**src/rtl/centroid_update_engine_pkg.sv**
```systemverilog
// Shared constants, FSM encoding and reset-centroid helper for the
// centroid update engine.
package centroid_update_engine_pkg;

    localparam int K     = 16;
    localparam int PIX_W = 8;
    localparam int SUM_W = 20;
    localparam int CNT_W = 12;
    localparam int IDX_W = 4;

    typedef enum logic [1:0] {
        ACCUM   = 2'd0,
        WAIT    = 2'd1,
        CAPTURE = 2'd2
    } state_t;

    // Centroids start evenly spread over the component range, mid-bucket.
    function automatic logic [PIX_W-1:0] init_centroid(input int unsigned idx);
        int unsigned val;
        val = idx * ((2 ** PIX_W) / K) + ((2 ** PIX_W) / (2 * K));
        init_centroid = val[PIX_W-1:0];
    endfunction

endpackage

```
**src/rtl/cluster_accumulator_lane.sv**
```systemverilog
// One cluster's component sum and member count, saturating on count so that
// neither register can ever wrap.
module cluster_accumulator_lane
    import centroid_update_engine_pkg::*;
(
    input  logic             clk,
    input  logic             reset,
    input  logic             hit,
    input  logic             clear,
    input  logic [PIX_W-1:0] value,
    output logic [SUM_W-1:0] sum,
    output logic [CNT_W-1:0] count,
    output logic             nonzero,
    output logic             sat_drop
);

    logic [SUM_W-1:0] sum_r;
    logic [CNT_W-1:0] count_r;
    logic             full_s;

    assign full_s   = (count_r == {CNT_W{1'b1}});
    assign sat_drop = hit & full_s;

    // Sum/count registers: cleared per frame, frozen once the count is full.
    always_ff @(posedge clk or negedge reset) begin
        if (!reset) begin
            sum_r   <= {SUM_W{1'b0}};
            count_r <= {CNT_W{1'b0}};
        end else if (clear) begin
            sum_r   <= {SUM_W{1'b0}};
            count_r <= {CNT_W{1'b0}};
        end else if (hit && !full_s) begin
            sum_r   <= sum_r + SUM_W'(value);
            count_r <= count_r + CNT_W'(1'b1);
        end
    end

    assign sum     = sum_r;
    assign count   = count_r;
    assign nonzero = |count_r;

endmodule

```
**src/rtl/centroid_update_engine.sv**
```systemverilog
// Accumulates per-cluster sums/counts over a frame, hands them to the divider
// bank and captures the quotients as the new centroids.
module centroid_update_engine
    import centroid_update_engine_pkg::*;
(
    input  logic                 clk,
    input  logic                 reset,
    input  logic                 pix_valid,
    output logic                 pix_ready,
    input  logic [PIX_W-1:0]     pix_value,
    input  logic [IDX_W-1:0]     pix_cluster,
    input  logic                 frame_end,
    output logic [K-1:0]         div_en,
    output logic [K*SUM_W-1:0]   div_dividend,
    output logic [K*CNT_W-1:0]   div_divisor,
    input  logic                 div_all_ready,
    input  logic [K*SUM_W-1:0]   div_quotient,
    output logic [K*PIX_W-1:0]   centroid,
    output logic                 centroid_valid,
    output logic                 cnt_overflow
);

    state_t               state_r, next_state_s;
    logic                 wait_first_r;
    logic [K-1:0]         div_en_r;
    logic [K*PIX_W-1:0]   centroid_r;
    logic                 centroid_valid_r;
    logic                 cnt_overflow_r;

    logic                 accept_s;
    logic                 last_s;
    logic                 clear_s;
    logic [K-1:0]         hit_s;
    logic [K-1:0]         nonzero_s;
    logic [K-1:0]         nonzero_after_s;
    logic [K-1:0]         sat_drop_s;
    logic                 quotient_unused_s;

    assign accept_s = pix_valid && (state_r == ACCUM);
    assign last_s   = accept_s && frame_end;
    assign clear_s  = (state_r == CAPTURE);

    // A hit on a full lane is dropped, but that lane is already nonzero.
    assign nonzero_after_s = nonzero_s | hit_s;

    genvar gi;
    generate
        for (gi = 0; gi < K; gi++) begin : g_lane
            assign hit_s[gi] = accept_s && (pix_cluster == IDX_W'(gi));

            cluster_accumulator_lane u_lane (
                .clk      (clk),
                .reset    (reset),
                .hit      (hit_s[gi]),
                .clear    (clear_s),
                .value    (pix_value),
                .sum      (div_dividend[gi*SUM_W +: SUM_W]),
                .count    (div_divisor[gi*CNT_W +: CNT_W]),
                .nonzero  (nonzero_s[gi]),
                .sat_drop (sat_drop_s[gi])
            );
        end
    endgenerate

    // FSM state register.
    always_ff @(posedge clk or negedge reset) begin
        if (!reset) begin
            state_r <= ACCUM;
        end else begin
            state_r <= next_state_s;
        end
    end

    // Next-state logic; the first WAIT cycle ignores the bank's stale ready.
    always_comb begin
        next_state_s = state_r;
        case (state_r)
            ACCUM: begin
                if (last_s) begin
                    if (|nonzero_after_s) begin
                        next_state_s = WAIT;
                    end else begin
                        next_state_s = CAPTURE;
                    end
                end else begin
                    next_state_s = ACCUM;
                end
            end
            WAIT: begin
                if (!wait_first_r && div_all_ready) begin
                    next_state_s = CAPTURE;
                end else begin
                    next_state_s = WAIT;
                end
            end
            CAPTURE: next_state_s = ACCUM;
            default: next_state_s = ACCUM;
        endcase
    end

    // Divider enables, centroid capture, valid pulse and sticky overflow.
    always_ff @(posedge clk or negedge reset) begin
        if (!reset) begin
            wait_first_r     <= 1'b0;
            div_en_r         <= {K{1'b0}};
            centroid_valid_r <= 1'b0;
            cnt_overflow_r   <= 1'b0;
            for (int i = 0; i < K; i++) begin
                centroid_r[i*PIX_W +: PIX_W] <= init_centroid(i);
            end
        end else begin
            wait_first_r     <= (state_r == ACCUM) && (next_state_s == WAIT);
            centroid_valid_r <= (state_r == CAPTURE);
            if ((state_r == ACCUM) && (next_state_s == WAIT)) begin
                div_en_r <= nonzero_after_s;
            end else if (next_state_s != WAIT) begin
                div_en_r <= {K{1'b0}};
            end
            if (state_r == CAPTURE) begin
                cnt_overflow_r <= 1'b0;
            end else if (|sat_drop_s) begin
                cnt_overflow_r <= 1'b1;
            end
            for (int i = 0; i < K; i++) begin
                if ((state_r == CAPTURE) && nonzero_s[i]) begin
                    centroid_r[i*PIX_W +: PIX_W] <= div_quotient[i*SUM_W +: PIX_W];
                end
            end
        end
    end

    // Quotient bits above the component width are zero by construction.
    always_comb begin
        quotient_unused_s = 1'b0;
        for (int i = 0; i < K; i++) begin
            quotient_unused_s = quotient_unused_s ^ (^div_quotient[i*SUM_W+PIX_W +: SUM_W-PIX_W]);
        end
    end

    assign pix_ready      = (state_r == ACCUM);
    assign div_en         = div_en_r;
    assign centroid       = centroid_r;
    assign centroid_valid = centroid_valid_r;
    assign cnt_overflow   = cnt_overflow_r;

endmodule

```
**config.mk**
```make
export PLATFORM = ihp-sg13g2
export DESIGN_NAME = centroid_update_engine
export DESIGN_NICKNAME = d
export VERILOG_FILES = /design/src/rtl/centroid_update_engine_pkg.sv /design/src/rtl/cluster_accumulator_lane.sv /design/src/rtl/centroid_update_engine.sv
export SDC_FILE = /design/constraint.sdc
export NUM_CORES = 1
export LEC_CHECK = 0
export CAP_MARGIN = 20
export CELL_PAD_IN_SITES_DETAIL_PLACEMENT = 1
export CELL_PAD_IN_SITES_GLOBAL_PLACEMENT = 2
export CORE_MARGIN = 18
export CORE_UTILIZATION = 35
export DETAILED_ROUTE_END_ITERATION = 7
export DONT_BUFFER_PORTS = 1
export PLACE_DENSITY_LB_ADDON = 0.1
export RECOVER_POWER = 25
export SLEW_MARGIN = 10
export SYNTH_ARGS = -nofsm -noshare
export SYNTH_HDL_FRONTEND = slang
export SYNTH_SLANG_ARGS = --single-unit
```
**constraint.sdc**
```tcl
create_clock -name clk -period 2.2 [get_ports clk]
set_clock_uncertainty 0.15 [all_clocks]
set_input_delay 0.22 -clock clk [delete_from_list [all_inputs] [get_ports clk]]
set_output_delay 0.22 -clock clk [all_outputs]
set_load 0.005 [all_outputs]
```
# After elaboration in Yosys (flattened, before gate mapping)

Cells that the tools add are included.

Register bits after elaboration: 661
Input bits: 337
Word-level logic and storage cells: 316

Add/sub/neg operators: 32
Eq/ne operators: 35
Mux-type cells: 72
Bitwise logic cells: 17
Reduce and logical (&&, ||, !) cells: 107

Operators by type and width:

| cell                  | number |
|---|---|
| $mux 20               | 32 |
| $mux 12               | 32 |
| $add 20x8->20         | 16 |
| $add 12x1->12 const B | 16 |
| $eq 12x12->1 const B  | 16 |
| $reduce_or 12->1      | 16 |
| $logic_and 1x1->1     | 52 |
| $reduce_bool 2->1     | 18 |
| $eq 4x4->1 const B    | 8 |
| $mux 16               | 2 |
| $reduce_or 16->1      | 2 |
| $logic_not 1->1       | 17 |
| $and 1x1->1           | 16 |
| $eq 4x3->1 const B    | 4 |
| $or 16x16->16         | 1 |
| $eq 4x2->1 const B    | 2 |
| $mux 2                | 3 |
| $eq 2x1->1 const B    | 2 |
| $eq 4x1->1 const B    | 1 |
| $logic_not 4->1       | 1 |
| $pmux 2 s2            | 1 |
| $eq 2x2->1 const B    | 1 |
| $logic_not 2->1       | 1 |
| $mux 1                | 2 |
| $ne 2x1->1 const B    | 1 |

# Logic depth before layout (Yosys ltp)

Gate-level depths: netlist of the first run.

Depth after elaboration: 11
Depth in mapped cells: 15
Gate-level depth less buffers: 10

# Modules after synthesis

Synthesis of the first run repeated with hierarchy kept, for this count alone.

Cell total of the unflattened synthesis: 4294
Area total of the unflattened synthesis: 70586.8 um^2

By module, submodules not included:

| module                   | times used | cells each | area an instance (um^2) | sequential area each (um^2) |
|---|---|---|---|---|
| cluster_accumulator_lane | 16         | 236        | 3710.4                  | 1567.6 |
| centroid_update_engine   | 1          | 518        | 11220.2                 | 7299.3 |

# Least setup slack after synthesis of the first run

No wires, ideal clock.

Kind: reg-to-reg
Start: reg state_r[0]
End: reg g_lane[12].u_lane.sum_r[19]
Library setup time: 124 ps
Data arrival time: 1727 ps
Data required time: 1926 ps
Setup slack: 198 ps
Cell stages (with the launch flop): 16
Path buffers: 5
Cell sequence: dfrbpq_1 > or2_1 > buf_4 > inv_8 > and4_1 > buf_8 > and2_2 > buf_8 > and2_1 > buf_8 > o21ai_1 > buf_4 > nor4_2 > nand4_1 > or3_1 > a21oi_2

Word-level cells in the longest chain between the ends: 5

Ends and longest elaborated chain:

| what                               | line                           | RTL |
|---|---|---|
| from (decl)                        | centroid_update_engine.sv:23   | `state_t state_r, next_state_s;` |
| from (signal assigned)             | centroid_update_engine.sv:70   | `state_r <= next_state_s;` |
| $logic_not 2->1                    | -                              |  |
| net pix_ready                      | centroid_update_engine.sv:9    | `output logic pix_ready,` |
| $logic_and 1x1->1                  | centroid_update_engine.sv:39   | `assign accept_s = pix_valid && (state_r == ACCUM);` |
| $logic_and 1x1->1                  | centroid_update_engine.sv:49   | `assign hit_s[gi] = accept_s && (pix_cluster == IDX_W'(gi));` |
| $logic_and 1x1->1                  | cluster_accumulator_lane.sv:32 | `end else if (hit && !full_s) begin` |
| $reduce_bool 2->1 (no source line) | -                              |  |
| to (signal assigned)               | cluster_accumulator_lane.sv:27 | `sum_r <= {SUM_W{1'b0}};` |
| to (signal assigned)               | cluster_accumulator_lane.sv:30 | `sum_r <= {SUM_W{1'b0}};` |
| to (signal assigned)               | cluster_accumulator_lane.sv:33 | `sum_r <= sum_r + SUM_W'(value);` |
| to (decl)                          | cluster_accumulator_lane.sv:17 | `logic [SUM_W-1:0] sum_r;` |

The timed path passes the listed nets, and every way through them passes these cells.
A chain may end at the register's enable or synchronous reset.

# Final worst setup path of the first run

Start: in pix_cluster[0]
End: reg g_lane[4].u_lane.sum_r[18]

Word-level cells in the longest chain between the ends: 4

Ends and longest elaborated chain:

| what                               | line                           | RTL |
|---|---|---|
| from (decl)                        | centroid_update_engine.sv:11   | `input logic [IDX_W-1:0] pix_cluster,` |
| $eq 4x3->1                         | centroid_update_engine.sv:49   |  |
| $logic_and 1x1->1                  | centroid_update_engine.sv:49   |  |
| $logic_and 1x1->1                  | cluster_accumulator_lane.sv:32 |  |
| $reduce_bool 2->1 (no source line) | -                              |  |
| to (signal assigned)               | cluster_accumulator_lane.sv:27 |  |
| to (signal assigned)               | cluster_accumulator_lane.sv:30 |  |
| to (signal assigned)               | cluster_accumulator_lane.sv:33 |  |
| to (decl)                          | cluster_accumulator_lane.sv:17 |  |

Every way passes these cells.

==> run metrics, run 1 <==
Post-Syn Area=0.0659 mm²; largest area contributor in the netlist=dfrbpq_1; Root Buffer=buf_16; most frequent CP cell=nor2_1; Final setup viols=0; Synth top area share=49.1%; initial antenna violation count=3; total design power=35.9 mW; Residual DRC=0; drt total wl=194000 µm; Port Buffer Count=0; Clock Sinks=661; FP Rows=114; global-route wire length before repair=272000 µm; PwrDens=484 mW/mm²; multi-input combinational cell area=0.0287 mm²; class of the most critical setup path=input pin to flop; I/O Pins=996; Setup crit end kind=flop; Starting Density=35.3%; CTS Buffer Depth=3; Core Box Area=0.187 mm²; max-cap violation count=0; Worst Path Max Fanout=8; Filler cells=12700; Slew HR=77.7%; Final HPWL DP=143000 µm; crit start category=input pin; failing checks=negative hold slack, max-fanout violations; syn nets=4483; synth top area cells=dfrbpq_1 49%, nor2_1 6.1%, xnor2_1 5.4%; nets=4798; Clock Latency Late Sink=370 ps; post-route clock period utilization=96.6%; final hold slack=-110 ps; final hold violations=50; post-synthesis cell count=4146; cells along the critical path=dlygate4sd3_1, nor2_1, nand2_2, or4_1, a221oi_1, nor2b_1, buf_4, nand4_1, xor2_1, nor2_1; vias in the first global route=31000; drt pass-1 iters=4; worst min path class=input pin to async pin; synthesized area per cell=15.9 µm²; placed cells=4170; Die W=470 µm; die area=0.221 mm²; Layout Cells excl Fill=4473; Min Clock Period, post-route=2130 ps; Peak VDD IR=11.3 mV; Final Worst Setup Slack=74.8 ps; highest metal used=Metal5; TritonCTS buffer count=100; Worst EP arrival=2220 ps; crit-path leading delay family=simple AND/OR/NAND/NOR gates; Synth Register Bits=661; Via density=6.54; routed len/inst=43.4 µm; Worst Path Required=2290 ps; Overflow after GRT=0; Die H=470 µm; Tapcell Cnt=0; max incr delay on CP=430 ps; setup_tns=0 ps; pre-CTS setup slack=-95.8 ps; clock slew at reported path FFs=30 ps; DRT antenna net count=0; vias=29300; Tot GR Track Use=11.0%; CP max-delay cell=dlygate4sd3_1; area added between synthesis and finish=12.5%; fraction of final layout cells sized beyond drive strength 1=5.10%; Reg area=0.0324 mm²; Design Area, Final=0.0742 mm²; Max Slew Vio Count=0; synth unique cells=37; Lkg Pwr=7120 nW; worst path buffer plus inverter count=2; placed inst area=0.0660 mm²; # H-tree levels=4; status=finished with violations; pin count of the biggest net entering global routing=57; DR WL Metal3=94700 µm; GP Congestion=0.568; ys flop type=dfrbpq_1; CTS tree=built; WL Metal2=97800 µm; share of the yosys chip area belonging to registers=49.1%; Max Clock Freq=0.471 GHz; wire length on Metal4=1690 µm; Synth Warn #=1; 1st-iter DRT viols=1243; number of antenna diodes=0; max-fanout violation count=1; Worst-Margin Slew=560 ps
area by class of cell:
class | instances | area share (%)
Multi-Input combinational cell | 2831 | 38.7
Clock buffer | 114 | 6.94
Sequential cell | 661 | 43.7
Timing Repair Buffer | 703 | 9.44
Inverter | 164 | 1.22
worst register-to-register path: stages (launching register included):
cell and delay [ps]:
dfrbpq_1 180, or2_2 200, inv_8 40, and4_2 270, nand4_1 140, a22oi_1 220
o21ai_1 160, buf_8 120, nor4_2 170, and4_1 210, xnor2_1 90, nor2_1 40
synth_stat cells (all sizes together) (91+ instances only):
cell,number
dfrbpq,661
nor2,552
buf,490
nand2,403
o21ai,319
xnor2,244
nand3,185
xor2,177
inv,164
a21oi,149
a21o,109
mux2,103
and2,102
nor3,96
nand4,91
final timing paths:
| kind | cells past startpoint | slack (ps) | start | endpoint |
|---|---|---|---|---|
| max | 10 | 70 | pix_cluster[0] | g_lane[4].u_lane.sum[18] |
| min | 0 | -110 | reset | div_en[15] |
| max reg2reg | 11 | 90 | state_r[0] | g_lane[15].u_lane.sum[19] |
| min reg2reg | 2 | 130 | centroid[123] | centroid[123] |
| max in group asynchronous | 7 | 340 | reset | centroid[90] |
| min in group clk | 3 | -20 | pix_value[4] | g_lane[0].u_lane.sum[4] |
layout by cell type (no fill, tap or decap), drive strengths merged, types with 149 or more instances in the layout:
cell type    Yosys  final
dlygate4sd3      0    165
xor2           177    177
nand3          185    185
nor2           552    552
dfrbpq         661    661
xnor2          244    244
o21ai          319    319
a21oi          149    149
buf            490    652
inv            164    164
nand2          403    403
power by group:
part           switching, mW  internal [mW]  total [mW]
Sequential              1.38           18.9        20.3
Combinational           2.46           1.77        4.23
Clock                   3.89           7.48        11.4
Total                   7.73           28.2        35.9
what timing repair did:
item	CTS	global route
hold buffers	162	1
pin swaps	0	9
setup endpoints to repair	11	113
setup buffers	0	13
gates resized for setup	5	32
hold endpoints to repair	254	3
flip-flops by register name, summed over array words and instances, names as in the netlist:
name	flops
g_lane.u_lane.sum	320
centroid_valid	1
centroid	128
wait_first_r	1
div_en	16
g_lane.u_lane.count	192
cnt_overflow	1
state_r	2
per-layer routing:
metal | vias up | GRT usage (%)
Metal3 | 216 | 19.5
Metal5 | - | 0
Metal4 | 12 | 0
Metal2 | 14200 | 25.0
Metal1 | 14800 | -
cell families (layout without fill, tap and decap cells):
logic type | count (synthesis) | in the layout | share of synthesized area [%]
buffers and inverters | 654 | 981 | 7.53
multiplexers | 103 | 103 | 2.84
AND/OR/NAND/NOR | 1681 | 1681 | 21.7
AO/OA/AOI/OAI | 626 | 626 | 9.51
XOR/XNOR | 421 | 421 | 9.27
flip-flops | 661 | 661 | 49.1
per-stage QoR:
stage / util [%] / hold WS (ps)
3_5_place_dp: 35.3 / 126
6_report: 39.7 / -110
5_1_grt: 39.7 / 5.04
4_1_cts: 39.5 / 0.227
3_3_place_gp: 35.3 / 121
2_1_floorplan: - / 113
Note: power is estimated with default switching activity, not from simulation.
==> run 2, diff against run 1 <==
==> constraint.sdc (replaced) <==
create_clock -name clk -period 2.14 [get_ports clk]
set_clock_uncertainty 0.15 [all_clocks]
set_input_delay 0.214 -clock clk [delete_from_list [all_inputs] [get_ports clk]]
set_output_delay 0.214 -clock clk [all_outputs]
set_load 0.005 [all_outputs]
==> run 2 against run 1 <==
The flow still finishes with violations (negative hold slack, max-fanout violations). Register-to-register slack about the same. Sequential share of layout area decreased by 0.21 points. Critical endpoint is now g_lane[2].u_lane.sum[4]. Combinational power increased by 3%. Highest routed layer unchanged.
==> run metrics, run 2 (synthesized netlist as in run 1, its figures left out) <==
Core Box Area=0.187 mm² (unchanged); 1st-iter DRT viols=1248 (was 1243); Worst EP arrival=2130 ps (was 2220 ps); Max Clock Freq=0.490 GHz; Filler cells=12700 (about the same); Worst-Margin Slew=613 ps (was 560 ps); post-route clock period utilization=95.4%; drt pass-1 iters=5 (was 4); pin count of the biggest net entering global routing=51 (was 57); fin util=39.9% (was 39.7%); GP Congestion=0.568 (about the same); Lkg Pwr=7090 nW (was 7120 nW); failing checks=negative hold slack, max-fanout violations (unchanged); area added between synthesis and finish=13.1% (was 12.5%); Tapcell Cnt=0 (unchanged); Overflow after GRT=0 (unchanged); most common cell after layout, fill and taps aside=dfrbpq_1 (unchanged); worst min path class=input pin to async pin (unchanged); initial antenna violation count=3 (unchanged); Design Area, Final=0.0745 mm² (was 0.0742 mm²); vias=29600 (was 29300); Max Slew Vio Count=0 (unchanged); Layout Cells excl Fill=4519 (was 4473); global-route wire length before repair=272000 µm (about the same); die area=0.221 mm² (unchanged); Peak VDD IR=9.51 mV (was 11.3 mV); TritonCTS buffer count=100 (unchanged); RSZ-0062 raised after global routing=true; fraction of final layout cells sized beyond drive strength 1=5.25% (was 5.10%); Clock Latency Late Sink=370 ps (about the same); status=finished with violations (unchanged); most frequent cells in the layout=658 x dfrbpq_1, 545 x nor2_1, 515 x buf_1, 400 x nand2_1, 319 x o21ai_1 (was 661 x dfrbpq_1, 545 x nor2_1, 468 x buf_1, 399 x nand2_1, 319 x o21ai_1); DRT antenna net count=0 (unchanged); clock slew at reported path FFs=30 ps (about the same); Final setup viols=0 (unchanged); class of the most critical setup path=flop to flop (was input pin to flop); CTS Buffer Depth=3 (unchanged); Worst Path Required=2230 ps (was 2290 ps); max-fanout violation count=1 (unchanged); Setup crit end kind=flop (unchanged); total design power=36.9 mW (was 35.9 mW); Die H=470 µm (unchanged); placed inst area=0.0663 mm² (was 0.0660 mm²); max reg flops=320 (unchanged); placed cells=4216 (was 4170); I/O Pins=996 (unchanged); CTS tree=built (unchanged); final hold slack=-126 ps (was -110 ps); Die W=470 µm (unchanged); crit start category=flop (was input pin); final hold violations=57 (was 50); Min Clock Period, post-route=2040 ps; FP Rows=114 (unchanged); setup_tns=0 ps (unchanged); nets=4843 (was 4798); Worst Path Max Fanout=7 (was 8); drt total wl=195000 µm (was 194000 µm); Slew HR=75.5% (was 77.7%); PwrDens=495 mW/mm² (was 484 mW/mm²); Clock Sinks=661 (unchanged); Via density=6.54 (about the same); Port Buffer Count=0 (unchanged); Residual DRC=0 (unchanged); Final HPWL DP=143000 µm (about the same); vias in the first global route=30900 (was 31000); # H-tree levels=4 (unchanged); Tot GR Track Use=11.0% (about the same); max-cap violation count=0 (unchanged); Root Buffer=buf_16 (unchanged); routed len/inst=43.1 µm (was 43.4 µm); Starting Density=35.3% (unchanged); pre-CTS setup slack=-163 ps (was -95.8 ps); Final Worst Setup Slack=99.2 ps (was 74.8 ps)
[run 2: cell count changes in the layout (fill, tap and decap cells not counted), sizes merged]
cell	change
buf	+53
dlygate4sd3	-8
antennanp	+1
[run 2: area by class of cell]
class                   count  area [µm²]  share of cell area (%)
multi-input cells        2831       28700                    38.5
clock buffers             114        5150                    6.91
flip-flops and latches    661       32400                    43.5
repair buffers            748        7360                    9.88
diodes                      1        5.44                 0.00730
inverters                 164         907                    1.22
[run 2: per-layer routing]
metal	up-vias	track usage, %	wire length (µm)	share of wire [%]
Metal3	263	19.2	94000	48
Metal4	23	0.0715	1960	1.0
Metal1	14900	-	-	-
Metal2	14400	25.4	98400	51
Metal5	-	0	222	0.11
[run 2: path summary, 6_finish.rpt]
check	startpoint	to	cells after the start	slack [ps]
max	g_lane[2].u_lane.count[1]	g_lane[2].u_lane.sum[4]	12	100
min reg2reg	centroid[11]	centroid[11]	2	130
max reg2reg	g_lane[2].u_lane.count[1]	g_lane[2].u_lane.sum[4]	12	100
min in group clk	pix_value[6]	g_lane[1].u_lane.sum[6]	3	-40
max in group asynchronous	reset	g_lane[12].u_lane.count[7]	7	610
min	reset	wait_first_r	0	-130
[run 2: critical path: stages, from the launching register on]
cell and delay (ps):
dfrbpq_1 190, nand4_1 140, buf_4 120, nor4_1 180, buf_1 170, nand3b_1 100, buf_4 100, buf_1 150
buf_1 200, nand2_1 190, o21ai_1 90, nand2_1 70, o21ai_1 50
[run 2: power breakdown]
| part | total (mW) | switching, mW | internal [mW] |
|---|---|---|---|
| Combinational | 4.34 | 2.56 | 1.78 |
| Clock | 11.7 | 4.04 | 7.69 |
| Sequential | 20.8 | 1.38 | 19.5 |
| Total | 36.9 | 7.98 | 28.9 |
[run 2: what timing repair did]
item,in CTS,in global routing
gates cloned,0,0
hold endpoints to repair,241,7
gates resized for setup,4,34
setup buffers,0,17
setup endpoints to repair,19,124
hold buffers,153,4
pin swaps,0,24
==> run 3, diff against run 2 <==
--- a/config.mk
+++ b/config.mk
@@ -8,6 +8,7 @@
 export CAP_MARGIN = 20
 export CELL_PAD_IN_SITES_DETAIL_PLACEMENT = 1
 export CELL_PAD_IN_SITES_GLOBAL_PLACEMENT = 2
+export CORE_ASPECT_RATIO = 1.25
 export CORE_MARGIN = 18
 export CORE_UTILIZATION = 35
 export DETAILED_ROUTE_END_ITERATION = 7
==> constraint.sdc (replaced) <==
create_clock -name clk -period 2.4 [get_ports clk]
set_clock_uncertainty 0.15 [all_clocks]
set_input_delay 0.24 -clock clk [delete_from_list [all_inputs] [get_ports clk]]
set_output_delay 0.24 -clock clk [all_outputs]
set_load 0.005 [all_outputs]
==> run 3 against run 2 <==
The flow still finishes with violations (negative hold slack, max-fanout violations). Critical endpoint is now g_lane[15].u_lane.sum[13]. Register-to-register slack better by 30 ps. Highest routed layer unchanged. Clock power fell by 10%. Sequential cell count did not move. Global-route usage hardly changed. Clock-buffer cell count is the same. Cell area down 0.12%. Fmax shrank 10%.
==> run metrics, run 3 (synthesized netlist as in run 1, its figures left out) <==
Clock Latency Late Sink=390 ps (was 370 ps); Core Box Area=0.188 mm² (was 0.187 mm²); Setup crit end kind=flop (unchanged); final hold violations=2 (was 57); die area=0.221 mm² (about the same); Slew HR=74.8% (was 75.5%); Max Slew Vio Count=0 (unchanged); Port Buffer Count=0 (unchanged); GP Congestion=0.546 (was 0.568); DRT antenna net count=0 (unchanged); Tot GR Track Use=11.0% (about the same); pin count of the biggest net entering global routing=54 (was 51); post-route clock period utilization=94.7% (was 95.4%); area added between synthesis and finish=13.0% (was 13.1%); Die H=521 µm (was 470 µm); max-fanout violation count=1 (unchanged); vias=29900 (was 29600); Via density=6.66 (was 6.54); 1st-iter DRT viols=1628 (was 1248); Lkg Pwr=7150 nW (was 7090 nW); routed len/inst=44.6 µm (was 43.1 µm); worst min path class=input pin to flop (was input pin to async pin); Root Buffer=buf_16 (unchanged); setup_tns=0 ps (unchanged); global-route wire length before repair=272000 µm (about the same); CTS Buffer Depth=3 (unchanged); Final setup viols=0 (unchanged); crit start category=flop (unchanged); most frequent cells in the layout=661 x dfrbpq_1, 550 x nor2_1, 402 x nand2_1, 376 x buf_1, 319 x o21ai_1 (was 658 x dfrbpq_1, 545 x nor2_1, 515 x buf_1, 400 x nand2_1, 319 x o21ai_1); max reg flops=320 (unchanged); Max Clock Freq=0.440 GHz (was 0.490 GHz); I/O Pins=996 (unchanged); initial antenna violation count=4 (was 3); Layout Cells excl Fill=4495 (was 4519); pre-CTS setup slack=-105 ps (was -163 ps); CTS tree=built (unchanged); drt pass-1 iters=5 (unchanged); Final Worst Setup Slack=127 ps (was 99.2 ps); WL Metal2=104000 µm (was 98400 µm); Worst-Margin Slew=631 ps (was 613 ps); PwrDens=444 mW/mm² (was 495 mW/mm²); failing checks=negative hold slack, max-fanout violations (unchanged); Min Clock Period, post-route=2270 ps (was 2040 ps); placed cells=4048 (was 4216); Clock Sinks=661 (unchanged); # H-tree levels=4 (unchanged); Worst Path Max Fanout=6 (was 7); total design power=33.0 mW (was 36.9 mW); FP Rows=128 (was 114); fin util=39.7% (was 39.9%); Final HPWL DP=147000 µm (was 143000 µm); TritonCTS buffer count=100 (unchanged); Worst Path Required=2500 ps (was 2230 ps); class of the most critical setup path=flop to flop (unchanged); final hold slack=-24.5 ps (was -126 ps); Overflow after GRT=0 (unchanged); clock slew at reported path FFs=30 ps (about the same); DR WL Metal3=93100 µm (was 94000 µm); fraction of final layout cells sized beyond drive strength 1=3.76% (was 5.25%); Worst EP arrival=2370 ps (was 2130 ps); status=finished with violations (unchanged); vias in the first global route=30200 (was 30900); max-cap violation count=0 (unchanged); Starting Density=35.1% (was 35.3%); drt total wl=200000 µm (was 195000 µm); Tapcell Cnt=0 (unchanged); Residual DRC=0 (unchanged); most common cell after layout, fill and taps aside=dfrbpq_1 (unchanged); nets=4740 (was 4843); Die W=424 µm (was 470 µm); wire length on Metal4=3660 µm (was 1960 µm); Peak VDD IR=24.6 mV (was 9.51 mV)
run 3: layout make-up:
cell class | instances | area [µm²]
fill | 12700 | 113000
sequential | 661 | 32400
multi-input combinational | 2831 | 28600
timing repair buffer | 645 | 6990
clock buffer | 114 | 5150
inverter | 164 | 907
antenna | 80 | 435
run 3: critical path, cell delays in order (launching register included):
cell and delay [ps]:
dfrbpq_1 180, or2_1 200, inv_8 50, and4_1 220, buf_1 150, nand4_1 140
a22oi_1 160, o21ai_1 250, nor2_1 290, nand4_1 190, xor2_1 130, nor2_1 60
run 3: metrics by stage:
| step | hold WS [ps] | instance area (µm²) |
|---|---|---|
| 6_report | -24.5 | 74400 |
| 5_1_grt | -1.60 | 74400 |
| 4_1_cts | 2.39 | 72500 |
| 3_5_place_dp | 127 | 64900 |
| 3_3_place_gp | 122 | 64900 |
| 2_1_floorplan | 113 | 65900 |
run 3: what timing repair did:
item	in CTS	in global routing
hold endpoints to repair	195	89
hold buffers	147	89
setup buffers	4	7
gates resized for setup	0	4
pin swaps	1	5
setup endpoints to repair	21	33
run 3: per-layer routing:
| metal | vias up | track usage (%) | part of all wire, % |
|---|---|---|---|
| Metal1 | 14800 | - | - |
| Metal2 | 14700 | 25.9 | 52 |
| Metal3 | 414 | 18.4 | 46 |
| Metal4 | 4 | 0.200 | 1.8 |
| Metal5 | - | 0 | 0.022 |
run 3: path summary, 6_finish.rpt:
| path | start | end | slack (ps) | depth (start not counted) |
|---|---|---|---|---|
| max reg2reg | state_r[0] | g_lane[15].u_lane.sum[13] | 130 | 11 |
| min reg2reg | centroid[71] | centroid[71] | 130 | 2 |
| min in group asynchronous | reset | g_lane[15].u_lane.sum[6] | 240 | 2 |
| max in group asynchronous | reset | centroid[108] | 470 | 7 |
| min | pix_value[0] | g_lane[15].u_lane.sum[0] | -20 | 3 |
| max | state_r[0] | g_lane[15].u_lane.sum[13] | 130 | 11 |
run 3: report_power, final:
| group | total, mW | switching (mW) | internal, mW |
|---|---|---|---|
| sequential | 18.8 | 1.43 | 17.4 |
| combinational | 3.79 | 2.22 | 1.56 |
| clock | 10.5 | 3.60 | 6.86 |
